$ cat src/rtl/bcd_updown_counter_pkg.sv
// ---------------------------------------------------------------------------
// bcd_updown_counter_pkg
// Shared constants and helpers for the cascaded BCD up/down counter.
//   DIGIT_W  : width of one BCD decade (nibble)
//   BCD_MAX  : largest legal decade value (9)
//   BCD_MIN  : smallest legal decade value (0)
//   is_bcd() : 1 when a nibble holds a legal decimal digit 0..9
// ---------------------------------------------------------------------------
package bcd_updown_counter_pkg;

  localparam int DIGIT_W = 4;

  localparam logic [DIGIT_W-1:0] BCD_MAX = 4'd9;
  localparam logic [DIGIT_W-1:0] BCD_MIN = 4'd0;

  function automatic logic is_bcd(input logic [DIGIT_W-1:0] nib);
    return (nib <= BCD_MAX);
  endfunction

endpackage

$ cat src/rtl/bcd_updown_counter_digit.sv
// ---------------------------------------------------------------------------
// bcd_digit
// One decade of the BCD counter. Priority inside the decade is
// clear > load > step, so the top level can drive step without
// masking it against clr/load.
// Ports:
//   clk, rst_asyn_n : clock and asynchronous active-low reset
//   clr             : synchronous clear to 0
//   step            : advance one position in the direction up_dn
//   up_dn           : 1 = increment, 0 = decrement
//   load, load_nib  : synchronous load; illegal nibbles load as 0
//   digit           : registered decade value
//   at_max, at_min  : decade currently holds 9 / 0
// ---------------------------------------------------------------------------
module bcd_digit
  import bcd_updown_counter_pkg::*;
(
  input  logic               clk,
  input  logic               rst_asyn_n,
  input  logic               clr,
  input  logic               step,
  input  logic               up_dn,
  input  logic               load,
  input  logic [DIGIT_W-1:0] load_nib,
  output logic [DIGIT_W-1:0] digit,
  output logic               at_max,
  output logic               at_min
);

  logic [DIGIT_W-1:0] digit_q;
  logic [DIGIT_W-1:0] digit_d;

  // Next decade value. An illegal present value (only reachable by
  // corruption) simply steps as plain binary; no recovery is attempted.
  always_comb begin
    digit_d = digit_q;
    if (clr) begin
      digit_d = BCD_MIN;
    end else if (load) begin
      digit_d = is_bcd(load_nib) ? load_nib : BCD_MIN;
    end else if (step) begin
      if (up_dn) begin
        digit_d = (digit_q == BCD_MAX) ? BCD_MIN : digit_q + 4'd1;
      end else begin
        digit_d = (digit_q == BCD_MIN) ? BCD_MAX : digit_q - 4'd1;
      end
    end
  end

  always_ff @(posedge clk or negedge rst_asyn_n) begin
    if (!rst_asyn_n) begin
      digit_q <= BCD_MIN;
    end else begin
      digit_q <= digit_d;
    end
  end

  assign digit  = digit_q;
  assign at_max = (digit_q == BCD_MAX);
  assign at_min = (digit_q == BCD_MIN);

endmodule

$ cat src/rtl/bcd_updown_counter.sv
// ---------------------------------------------------------------------------
// bcd_updown_counter
// Parametrised multi-decade BCD up/down counter with clear, load, enable,
// wrap or saturate behaviour, terminal count and sticky flags.
// Parameters:
//   DIGITS   : number of decades (1..8)
//   SATURATE : 0 = wrap at terminal value, 1 = hold at terminal value
// Ports:
//   clk, rst_asyn_n : clock and asynchronous active-low reset
//   en              : count enable
//   up_dn           : 1 = up, 0 = down
//   clr             : synchronous clear of count and flags
//   load, load_val  : synchronous parallel load, digit 0 in bits [3:0]
//   q_out           : registered BCD count, same packing as load_val
//   tc              : en & count at terminal value for current direction
//   ovf             : sticky, count wrapped or saturated while enabled
//   load_err        : sticky, a load contained a nibble above 9
// ---------------------------------------------------------------------------
module bcd_updown_counter
  import bcd_updown_counter_pkg::*;
#(
  parameter int DIGITS   = 4,
  parameter int SATURATE = 0
) (
  input  logic                  clk,
  input  logic                  rst_asyn_n,
  input  logic                  en,
  input  logic                  up_dn,
  input  logic                  clr,
  input  logic                  load,
  input  logic [4*DIGITS-1:0]   load_val,
  output logic [4*DIGITS-1:0]   q_out,
  output logic                  tc,
  output logic                  ovf,
  output logic                  load_err
);

  logic [DIGITS-1:0] step;
  logic [DIGITS-1:0] atMax;
  logic [DIGITS-1:0] atMin;
  logic              atTerm;
  logic              countEn;
  logic              loadBad;

  logic ovf_q;
  logic ovf_d;
  logic load_err_q;
  logic load_err_d;

  // Whole counter sits at the terminal value for the current direction.
  assign atTerm = up_dn ? (&atMax) : (&atMin);

  // In saturate mode the terminal step is suppressed at the source so no
  // decade moves; in wrap mode the ripple chain naturally rolls every decade.
  assign countEn = en & ~((SATURATE != 0) & atTerm);

  assign tc = en & atTerm;

  // Ripple enable: a decade steps only when every lower decade is at the
  // rollover point for the current direction.
  generate
    for (genvar i = 0; i < DIGITS; i++) begin : g_digit
      if (i == 0) begin : g_first
        assign step[i] = countEn;
      end else begin : g_rest
        assign step[i] = step[i-1] & (up_dn ? atMax[i-1] : atMin[i-1]);
      end

      bcd_digit u_digit (
        .clk        (clk),
        .rst_asyn_n (rst_asyn_n),
        .clr        (clr),
        .step       (step[i]),
        .up_dn      (up_dn),
        .load       (load),
        .load_nib   (load_val[DIGIT_W*i +: DIGIT_W]),
        .digit      (q_out[DIGIT_W*i +: DIGIT_W]),
        .at_max     (atMax[i]),
        .at_min     (atMin[i])
      );
    end
  endgenerate

  // Any nibble of the load word outside 0..9.
  always_comb begin
    loadBad = 1'b0;
    for (int i = 0; i < DIGITS; i++) begin
      if (!is_bcd(load_val[DIGIT_W*i +: DIGIT_W])) begin
        loadBad = 1'b1;
      end
    end
  end

  // Sticky flags follow the same clr > load > en priority as the count.
  always_comb begin
    ovf_d      = ovf_q;
    load_err_d = load_err_q;
    if (clr) begin
      ovf_d      = 1'b0;
      load_err_d = 1'b0;
    end else if (load) begin
      if (loadBad) begin
        load_err_d = 1'b1;
      end
    end else if (en && atTerm) begin
      ovf_d = 1'b1;
    end
  end

  always_ff @(posedge clk or negedge rst_asyn_n) begin
    if (!rst_asyn_n) begin
      ovf_q      <= 1'b0;
      load_err_q <= 1'b0;
    end else begin
      ovf_q      <= ovf_d;
      load_err_q <= load_err_d;
    end
  end

  assign ovf      = ovf_q;
  assign load_err = load_err_q;

endmodule

$ cat config.mk
export PLATFORM = ihp-sg13g2
export DESIGN_NAME = bcd_updown_counter
export DESIGN_NICKNAME = d
export VERILOG_FILES = /design/src/rtl/bcd_updown_counter_pkg.sv /design/src/rtl/bcd_updown_counter_digit.sv /design/src/rtl/bcd_updown_counter.sv
export SDC_FILE = /design/constraint.sdc
export NUM_CORES = 1
export LEC_CHECK = 0
export ABC_AREA = 1
export BUFFER_PORTS_ARGS = -buffer_cell sg13g2_buf_2
export CAP_MARGIN = 25
export CELL_PAD_IN_SITES_DETAIL_PLACEMENT = 1
export CELL_PAD_IN_SITES_GLOBAL_PLACEMENT = 1
export CORE_ASPECT_RATIO = 0.9
export CORE_UTILIZATION = 43
export CTS_CLUSTER_SIZE = 8
export DETAILED_ROUTE_END_ITERATION = 16
export GPL_TIMING_DRIVEN = 0
export PLACE_DENSITY_LB_ADDON = 0.12
export SYNTH_ARGS = -nofsm -noshare
export SYNTH_HDL_FRONTEND = slang
export SYNTH_SLANG_ARGS = --single-unit
$ cat constraint.sdc
create_clock -name clk -period 2.7 [get_ports clk]
set_input_delay 0.54 -clock clk [delete_from_list [all_inputs] [get_ports clk]]
set_output_delay 0.54 -clock clk [all_outputs]
set_load 0.02 [all_outputs]
======== Yosys cells after proc, flatten, opt, wreduce, memory -nomap -nowiden ========
Cells that the tools add are included.
cells by class
  add/subtract/negate cells ............... 8
  $mul .................................... 0
  div/mod/pow operators ................... 0
  magnitude comparators ................... 4
  equal/unequal tests ..................... 5
  shift-type cells ........................ 0
  mux-type cells .......................... 42
  bitwise logic cells ..................... 4
  reduce and logical (&&, ||, !) cells .... 16
operators with widths
  kind                 number
  $mux 4               28
  $add 4x1->4 const B  4
  $eq 4x4->1 const B   4
  $le 4x4->1 const B   4
  $logic_not 4->1      4
  $sub 4x1->4 const B  4
  $mux 1               14
  $reduce_bool 3->1    4
  $reduce_and 4->1     2
  $reduce_bool 2->1    3
  $and 1x1->1          4
  $reduce_and 2->1     2
  $ne 2x2->1 const B   1
  $logic_and 1x1->1    1
storage, ports and cells
  flip-flop bits (word level) ............. 18
  latch bits .............................. 0
  memory bits (writable) .................. 0
  bits in read-only memories .............. 0
  input bits .............................. 22
  output and inout port bits .............. 19
  memories ................................ 0

======== Depth between registers and ports, before layout ========
Gate-level depths: netlist of run 1.
  depth in word-level cells ............... 8
  depth in mapped cells ................... 11

======== Hierarchy ========
From an unflattened synthesis of run 1, not the netlist that was laid out.
second synthesis, totals
  cells, all modules ...................... 282
  area, all modules ....................... 3120.6 µm²
modules (own cells, without submodules)
  module                              times used  cells an instance  area each (µm²)  seq. area each (µm²)
  bcd_digit (g_digit[1].u_digit ...)  3           61                 682.2            196.0
  bcd_digit (g_digit[0].u_digit)      1           59                 655.0            196.0
  bcd_updown_counter                  1           40                 419.1            98.0

======== Least setup slack after synthesis of run 1 ========
Ideal clock, no wire load.
  path kind ............................... input to output
  start point ............................. input port up_dn
  end point ............................... output port tc
  arrival ................................. 1.218 ns
  data required time ...................... 2.160 ns
  path slack .............................. 0.942 ns
  stages on the path ...................... 6
  path through ............................ buf_4 > inv_1 > buf_4 > nor2b_1 > nand3_1 > a21oi_1
between the ends
  word-level cells in the longest chain between the ends .. 2
RTL lines
  item         line                      source
  from (decl)  bcd_updown_counter.sv:28  input logic up_dn,
  $mux 1       bcd_updown_counter.sv:51  assign atTerm = up_dn ? (&atMax) : (&atMin);
  $and 1x1->1  bcd_updown_counter.sv:57  assign tc = en & atTerm;
  to (decl)    bcd_updown_counter.sv:33  output logic tc,
No other way between the ends.

======== Worst setup path after layout of run 1 ========
Same ends and word-level chain as after synthesis.

==> results of run 1 <==
[cells in the mapped netlist]
master | instances | area share, %
mux2_1 | 1 | 0.65
nand4_1 | 2 | 0.77
nand2_1 | 63 | 16
xnor2_1 | 7 | 3.6
nand3_1 | 35 | 11
and3_1 | 1 | 0.45
buf_4 | 2 | 1.0
o21ai_1 | 16 | 5.2
dfrbpq_1 | 18 | 31
nand2b_1 | 5 | 1.6
a21oi_1 | 23 | 7.4
buf_1 | 3 | 0.77
nor2_1 | 24 | 6.2
inv_1 | 33 | 6.4
nand2_2 | 3 | 1.2
a22oi_1 | 3 | 1.2
nand3b_1 | 2 | 0.90
nor2_2 | 4 | 1.5
nor3_1 | 3 | 0.97
nor2b_1 | 4 | 1.3
[final timing paths]
| kind | from | endpoint | slack, ns | cells past startpoint |
|---|---|---|---|---|
| hold reg to reg | load_err | load_err | 0.31 | 2 |
| max in group asynchronous | rst_asyn_n | g_digit[1].u_digit.digit[2] | 1.81 | 2 |
| hold / removal | load_err | load_err | 0.31 | 2 |
| setup / recovery | up_dn | tc | 0.37 | 9 |
| min in group asynchronous | rst_asyn_n | g_digit[3].u_digit.digit[3] | 0.55 | 1 |
| setup reg to reg | g_digit[0].u_digit.digit[0] | g_digit[3].u_digit.digit[0] | 1.35 | 9 |
[cell usage in the layout, fill, tap and decap left out]
master / count
nand2b_1: 5
nor2_1: 24
a21oi_1: 23
dfrbpq_1: 18
nand2_1: 63
nor3_1: 3
nor2b_1: 4
buf_4: 7
o21ai_1: 16
nand4_1: 2
buf_2: 39
a22oi_1: 3
buf_1: 10
mux2_1: 1
nand3_1: 35
nand2_2: 3
xnor2_1: 7
nor2_2: 4
nand3b_1: 2
and3_1: 1
inv_1: 35
[through the flow]
step,setup slack (ns),cell area [um^2],hold slack (ns),cells
5_1_grt,0.264,3300,0.326,305
6_report,0.374,3300,0.306,305
3_5_place_dp,0.401,3220,0.291,298
2_1_floorplan,0.942,2810,0.320,252
4_1_cts,0.390,3300,0.302,305
3_3_place_gp,0.742,3170,0.275,291
[power by group through the flow]
stage | Clock, mW | Sequential (mW) | Combinational (mW)
final | 0.136 | 0.417 | 0.195
after global routing | 0.151 | 0.421 | 0.216
after CTS | 0.138 | 0.417 | 0.194
after detailed placement | 0 | 0.421 | 0.193
after global placement | 0 | 0.421 | 0.184
after floorplan | 0 | 0.430 | 0.109
[flip-flops by register name, summed over array words and instances (netlist names)]
| register | count |
|---|---|
| load_err | 1 |
| g_digit.u_digit.digit | 16 |
| ovf | 1 |
[cells by family after synthesis]
family                 count (synthesis)  share of synthesized area [%]
buffers and inverters                 38                           8.19
AND/OR/NAND/NOR                      146                           42.5
flip-flops                            18                           31.4
AO/OA/AOI/OAI                         42                           13.7
multiplexers                           1                          0.645
XOR/XNOR                               7                           3.61
[area by class of cell]
| type | instances | area (um^2) |
|---|---|---|
| fillers | 497 | 2800 |
| clock buffers | 5 | 72.6 |
| repair buffers | 46 | 405 |
| flip-flops and latches | 18 | 882 |
| inverters | 33 | 180 |
| plain buffers | 5 | 50.8 |
| multi-input cells | 196 | 1700 |
| clock inverters | 2 | 10.9 |
[metal layers]
metal	share of wire, %	vias up	GRT usage [%]
Metal4	1.7	0	0
Metal5	0	-	0
Metal3	46	31	12.9
Metal2	53	838	19.4
Metal1	-	937	-
[tightest hold or removal path: cells and delay by family (launching register included)]
family             cells  cell delay [ns]
and+or+nand+nor        1             0.03
DFF                    1             0.19
AOI/OAI and AO/OA      1             0.05
==> impl_metrics.csv, run 1 <==
group,metric,value,unit
outcome,status,"finished clean",
grt,grt_antenna_before_repair,0,
sta,slew_headroom,89.3,%
power,pwr-share-seq,55.7,%
sta,layout_min_cycle_time,2.33,ns
sta,fin_crit_sh,86.2,%
drt,routed_via_density,5.92,
die,tapCellCount,0,
grt,grt_pass1_wl,11900,um
grt,grt-ovfl-total,0,
worst_setup_path,path_cells,"buf_4 > buf_1 > inv_1 > buf_4 > buf_1 > nor2b_1 > nand3_1 > a21oi_1 > buf_2",
layout,diodes,0,
power,p_sw,0.211,mW
drt,wl_metal4,129,um
placement,port_buffers,39,
clock_tree,tritoncts,"done",
drt,vias,1806,
die,core_area,6100,um^2
power,p_leak,155,nW
power,ir_drop,0.00169,V
clock_tree,insertion_delay,0.19,ns
worst_setup_path,crit_required,2.16,ns
sta,fin_setup_tns,0,ns
sta,finalClockSkew,0.00222,ns
sta,worst_pin_slew,0.268,ns
layout,area_growth,17.4,%
clock_tree,numCtsBuffers,5,
die,die_area,13400,um^2
power,pwr-share-clk,18.3,%
drt,wirelength,7400,um
clock_tree,cts_root_buf,"buf_4",
grt,grt_pass1_vias,1931,
worst_setup_path,arrival,1.79,ns
logic_synthesis,synth.distinct_cells,20,
logic_synthesis,synth_cells,252,
worst_setup_path,worst_path_max_delay_cell,"buf_1",
drt,ant_nets,0,
worst_setup_path,crit_type,"input port to output port",
drt,drt_iter0_markers,95,
drt,routedWlPerCell,24.3,um
logic_synthesis,yosysSeqAreaShare,31.4,%
min_path,hp-class,"flop to flop",
logic_synthesis,ys_seq_elements,18,
layout,post-route-util,54.1,%
worst_setup_path,crit_fanout,8,
clock_tree,cts.sinks,18,
drt,drc,0,
sta,final_max_slew_viol_count,0,
power,p_total,0.748,mW
worst_setup_path,cp.buffers_inverters,6,
die,row_count,19,
worst_setup_path,critPathLaunchType,"input port",
sta,drv_fanout,0,
sta,hold_viol,0,
clock_tree,ctsResizeCount,0,
clock_tree,cts_setup_buffers,0,
drt,drt-metal2-wl,3880,um
grt,grtUsageTotal,7.91,%
clock_tree,max-clock-path-buffers,2,
sta,setup_viol_count_final,0,
clock_tree,ctsHoldBuffers,0,
logic_synthesis,synth_area_per_cell,11.2,um^2
sta,fmax,0.430,GHz
logic_synthesis,syn-num-nets,274,
clock_tree,htree_levels,2,
placement,gp_congestion,0.500,
layout,drive_gt1_share,17.4,%
power,swShare,28.2,%
logic_synthesis,yosys_warnings,1,
die,ioPinCount,41,
worst_setup_path,endpoint_kind,"output port",
layout,fin_nets,327,
worst_setup_path,crit_family,"buffers and inverters",
die,die_w,120,um
worst_setup_path,critPathMaxStageDelay,0.18,ns
sta,rsz0062_at_grt,"no",
clock_tree,clkTransAtPathRegs,0.04,ns
drt,metal3_length,3380,um
die,initial_core_util,46.1,%
logic_synthesis,netlist_area,2810,um^2
grt,grt_max_degree,9,
power,power.internal,0.537,mW
power,power_frac_comb,26.0,%
run,drv_cap,0,
power,power_density,227,nW/um^2
placement,dp_hpwl,6130,um
drt,first_pass_iters,4,
die,die_h,112,um
(Power assumes the default switching activity.)
==> inputs of run 2 (changes only) <==
--- a/config.mk
+++ b/config.mk
@@ -6,7 +6,7 @@
 export NUM_CORES = 1
 export LEC_CHECK = 0
 export ABC_AREA = 1
-export BUFFER_PORTS_ARGS = -buffer_cell sg13g2_buf_2
+export BUFFER_PORTS_ARGS = -buffer_cell sg13g2_buf_4
 export CAP_MARGIN = 25
 export CELL_PAD_IN_SITES_DETAIL_PLACEMENT = 1
 export CELL_PAD_IN_SITES_GLOBAL_PLACEMENT = 1
==> run 2 against run 1 <==
Compared with the run above:
- critical path depth unchanged
- hold slack improved by 0.0097 ns
- die area unchanged
- via count increased by 0.89%
- wire length increased by 4.0%
- final cell count increased by 0.33%
- largest power group unchanged
- combinational power increased by 8%
- highest routed layer unchanged
- final area increased by 6.7%
- largest cell class unchanged
- clock power increased by 3%
- first-iteration DRC count decreased by 14%
- global-route usage increased by 0.51 points
==> impl_metrics.csv, run 2 (synthesis gave the netlist of run 1 again) <==
group,metric,value,unit
drt,drt_iter0_markers,82,
die,row_count,19,
worst_setup_path,rr_endpoint,"g_digit[3].u_digit.digit[3]",
die,die_area,13400,um^2
min_path,hp-class,"flop to flop",
worst_setup_path,path_cells,"buf_4 > buf_1 > inv_1 > buf_4 > buf_1 > nor2b_1 > nand3_1 > a21oi_1 > buf_4",
grt,grt-ovfl-total,0,
min_path,min_to,"load_err",
power,ir_drop,0.00195,V
clock_tree,ctsResizeCount,0,
worst_setup_path,critPathMaxStageDelay,0.17,ns
worst_setup_path,crit_fanout,8,
die,initial_core_util,46.1,%
clock_tree,cts_setup_buffers,0,
drt,wl_metal4,210,um
clock_tree,cts_root_buf,"buf_4",
clock_tree,cts.sinks,18,
drt,vias,1822,
sta,finalClockSkew,0.00684,ns
worst_setup_path,arrival,1.79,ns
clock_tree,max-clock-path-buffers,2,
worst_setup_path,critPathLaunchType,"input port",
placement,port_buffers,39,
layout,layout_commonest_cell,"nand2_1",
drt,routed_via_density,5.95,
clock_tree,clkTransAtPathRegs,0.04,ns
clock_tree,numCtsBuffers,5,
layout,largest_reg_flops,16,
drt,metal3_length,3490,um
layout,fillers,478,
power,p_leak,145,nW
worst_setup_path,worstReg2RegStart,"g_digit[0].u_digit.digit[0]",
sta,layout_min_cycle_time,2.33,ns
sta,rsz0062_at_grt,"no",
layout,post-route-util,57.7,%
clock_tree,htree_levels,2,
sta,worst_pin_slew,0.287,ns
worst_setup_path,worstRegToRegCells,9,
drt,drt-metal2-wl,3990,um
sta,slew_headroom,88.5,%
die,die_w,120,um
die,die_h,112,um
sta,hold_viol,0,
min_path,holdCritStartpoint,"load_err",
sta,setup_ws,0.372,ns
placement,dp_slack,0.390,ns
layout,fin_nets,328,
clock_tree,tritoncts,"done",
layout,diodes,0,
drt,first_pass_iters,4,
sta,setup_viol_count_final,0,
die,core_area,6100,um^2
grt,grt_pass1_wl,12600,um
grt,grt_pass1_vias,1958,
worst_setup_path,endpoint_kind,"output port",
sta,fmax,0.430,GHz
placement,gp_congestion,0.509,
drt,ant_nets,0,
drt,routedWlPerCell,25.1,um
grt,grt_max_degree,9,
outcome,status,"finished clean",
drt,wirelength,7690,um
layout,final_cell_mix,"63 x nand2_1, 46 x buf_4, 35 x inv_1, 35 x nand3_1, 24 x nor2_1",
layout,regArea,882,um^2
worst_setup_path,worst_path_max_delay_cell,"inv_1",
worst_setup_path,crit_top_cell,"buf_4",
die,ioPinCount,41,
clock_tree,ctsHoldBuffers,0,
die,tapCellCount,0,
grt,grt_antenna_before_repair,0,
drt,drc,0,
worst_setup_path,r2r_slack,1.37,ns
worst_setup_path,crit_required,2.16,ns
sta,fin_crit_sh,86.2,%
min_path,hold-path-cell-count,2,
grt,grtUsageTotal,8.42,%
power,power_density,219,nW/um^2
sta,final_max_slew_viol_count,0,
sta,drv_fanout,0,
layout,drive_gt1_share,17.3,%
sta,fin_setup_tns,0,ns
layout,multi_input_area,1700,um^2
layout,area_growth,25.2,%
worst_setup_path,crit_type,"input port to output port",
run,drv_cap,0,
clock_tree,insertion_delay,0.19,ns
placement,dp_hpwl,6310,um
-- run 2: cell count changes in the layout (fill, tap and decap cells not counted), sizes merged --
cell	previous run	this run
buf	56	57
-- run 2: stage by stage --
step | hold slack (ns) | total power, mW | cell area (um^2) | std cells
after global routing | 0.343 | 0.811 | 3520 | 306
after floorplan | 0.320 | 0.539 | 2810 | 252
final | 0.315 | 0.770 | 3520 | 306
after global placement | 0.279 | 0.623 | 3380 | 291
after detailed placement | 0.300 | 0.633 | 3440 | 299
after CTS | 0.314 | 0.773 | 3520 | 306
-- run 2: cell type report --
class	instances	area share (%)
multi-input cells	196	48.3
repair buffers	47	17.7
clock buffers	5	2.06
inverters	33	5.10
plain buffers	5	1.44
clock inverters	2	0.309
flip-flops and latches	18	25.1
-- run 2: critical path: cells and delay by family --
| kind | cells | cell delay, ns |
|---|---|---|
| compound gates | 1 | 0.11 |
| buf+inv | 6 | 0.81 |
| simple gates | 2 | 0.33 |
-- run 2: worst max path at each step --
stage           from  end  slack, ns  cells after the start
2_1_floorplan  up_dn   tc       0.94                      6
5_1_grt        up_dn   tc       0.30                      9
3_3_place_gp   up_dn   tc       0.74                      7
4_1_cts        up_dn   tc       0.40                      9
6_report       up_dn   tc       0.37                      9
3_5_place_dp   up_dn   tc       0.39                      9
-- run 2: routing by layer --
| metal | up-vias | track usage [%] | share of wire [%] |
|---|---|---|---|
| Metal5 | - | 0 | 0 |
| Metal4 | 0 | 0 | 2.7 |
| Metal3 | 42 | 13.4 | 45 |
| Metal2 | 835 | 21.1 | 52 |
| Metal1 | 945 | - | - |
-- run 2: where the power goes --
group          internal [mW]  total, mW  switching [mW]
Sequential             0.393      0.419          0.0260
Combinational         0.0910      0.211           0.120
Clock                 0.0704      0.140          0.0695
==> inputs of run 3 (changes only) <==
--- a/config.mk
+++ b/config.mk
@@ -15,6 +15,7 @@
 export CTS_CLUSTER_SIZE = 8
 export DETAILED_ROUTE_END_ITERATION = 16
 export GPL_TIMING_DRIVEN = 0
+export MAX_ROUTING_LAYER = Metal4
 export PLACE_DENSITY_LB_ADDON = 0.12
 export SYNTH_ARGS = -nofsm -noshare
 export SYNTH_HDL_FRONTEND = slang
==> run 3 against run 2 <==
Compared with the run above:
- hold slack about the same
- combinational power about the same
- clock-buffer cell count unchanged
- wire length down 0.27%
- global-route usage up 3.3 points
- core utilization unchanged
- critical path type unchanged
- critical endpoint unchanged
- largest cell class unchanged
==> impl_metrics.csv, run 3 (synthesis gave the netlist of run 1 again) <==
group,metric,value,unit
layout,fillers,478,
outcome,status,"finished clean",
worst_setup_path,endpoint_kind,"output port",
clock_tree,htree_levels,2,
layout,final_cell_mix,"63 x nand2_1, 46 x buf_4, 35 x inv_1, 35 x nand3_1, 24 x nor2_1",
clock_tree,cts_root_buf,"buf_4",
sta,rsz0062_at_grt,"no",
clock_tree,ctsHoldBuffers,0,
worst_setup_path,timing.critical_path.from,"up_dn",
sta,layout_min_cycle_time,2.33,ns
worst_setup_path,path_cells,"buf_4 > buf_1 > inv_1 > buf_4 > buf_1 > nor2b_1 > nand3_1 > a21oi_1 > buf_4",
drt,vias,1803,
grt,grt_max_degree,9,
drt,ant_nets,0,
worst_setup_path,worstReg2RegStart,"g_digit[0].u_digit.digit[0]",
layout,diodes,0,
worst_setup_path,worst_path_max_delay_cell,"nor2b_1",
clock_tree,max-clock-path-buffers,2,
worst_setup_path,critPathLaunchType,"input port",
sta,finalClockSkew,0.00696,ns
drt,routed_via_density,5.89,
sta,fin_setup_tns,0,ns
sta,setup_viol_count_final,0,
drt,wirelength,7670,um
worst_setup_path,arrival,1.79,ns
die,die_w,120,um
grt,grt-ovfl-total,0,
run,drv_cap,0,
worst_setup_path,crit_type,"input port to output port",
sta,fmax,0.429,GHz
worst_setup_path,critPathMaxStageDelay,0.18,ns
clock_tree,cts_setup_buffers,0,
layout,post-route-util,57.7,%
drt,drc,0,
die,tapCellCount,0,
die,initial_core_util,46.1,%
placement,dp_slack,0.390,ns
grt,grt_antenna_before_repair,0,
clock_tree,numCtsBuffers,5,
placement,port_buffers,39,
die,ioPinCount,41,
sta,slew_headroom,88.5,%
drt,routedWlPerCell,25.1,um
min_path,holdCritStartpoint,"load_err",
worst_setup_path,crit_family,"buffers and inverters",
layout,layout_commonest_cell,"nand2_1",
power,ir_drop,0.00192,V
die,core_area,6100,um^2
sta,worst_pin_slew,0.288,ns
sta,fin_crit_sh,86.3,%
worst_setup_path,crit_required,2.16,ns
clock_tree,tritoncts,"done",
layout,area_growth,25.2,%
die,row_count,19,
die,die_area,13400,um^2
clock_tree,cts.sinks,18,
grt,grt_pass1_vias,1970,
min_path,hp-class,"flop to flop",
worst_setup_path,crit_fanout,8,
placement,gp_congestion,0.631,
drt,first_pass_iters,4,
clock_tree,clkTransAtPathRegs,0.04,ns
die,die_h,112,um
layout,drive_gt1_share,17.3,%
power,power_density,218,nW/um^2
layout,fin_nets,328,
sta,hold_viol,0,
sta,setup_ws,0.369,ns
placement,dp_hpwl,6310,um
clock_tree,ctsResizeCount,0,
layout,largest_reg_flops,16,
worst_setup_path,cp.buffers_inverters,6,
drt,drt_iter0_markers,90,
power,p_leak,145,nW
worst_setup_path,crit_top_cell,"buf_4",
sta,final_max_slew_viol_count,0,
sta,drv_fanout,0,
clock_tree,insertion_delay,0.19,ns
grt,grtUsageTotal,11.7,%
grt,grt_pass1_wl,12600,um
run 3: cell counts in the layout (fill, tap and decap cells not counted):
No cell type changed its count.
run 3: final timing paths:
path | to | slack [ns] | cells after the start
worst max-delay path | tc | 0.37 | 9
worst min-delay path | load_err | 0.32 | 2
worst max register to register | g_digit[3].u_digit.digit[3] | 1.37 | 9
worst min register to register | load_err | 0.32 | 2
max in group asynchronous | g_digit[0].u_digit.digit[3] | 1.68 | 3
min in group asynchronous | g_digit[3].u_digit.digit[3] | 0.66 | 2
run 3: final cells by class:
type                       count  area, um^2  area share, %
buffer                         5        50.8           1.44
sequential                    18         882           25.1
clock buffer                   5        72.6           2.06
multi-input combinational    196        1700           48.3
clock inverter                 2        10.9          0.309
timing repair buffer          47         624           17.7
inverter                      33         180           5.10
run 3: metrics by stage:
step	hold slack, ns	cell area (um^2)	cells	power, mW
5_1_grt	0.343	3520	306	0.811
3_3_place_gp	0.279	3380	291	0.623
2_1_floorplan	0.320	2810	252	0.539
3_5_place_dp	0.300	3440	299	0.633
4_1_cts	0.314	3520	306	0.773
6_report	0.316	3520	306	0.768
run 3: layer usage:
layer	track usage, %	part of all wire [%]	vias to the layer above	routed length, um
Metal5	-	0	-	0
Metal3	13.4	46	21	3500
Metal1	-	-	944	-
Metal2	21.1	53	838	4080
Metal4	0	1.3	0	102
run 3: worst register-to-register path, stage delays in order, from the launching register on:
cell	delay (ns)
dfrbpq_1	0.23
nor2_2	0.11
nand3_1	0.18
nand2_2	0.10
nand2_2	0.06
nor2_2	0.06
nand3_1	0.25
nand2_2	0.10
nand2_1	0.08
nand2_1	0.04
run 3: power breakdown:
group	switching, mW	internal [mW]	total, mW
clock	0.0681	0.0703	0.139
combinational	0.120	0.0910	0.211
sequential	0.0259	0.393	0.419
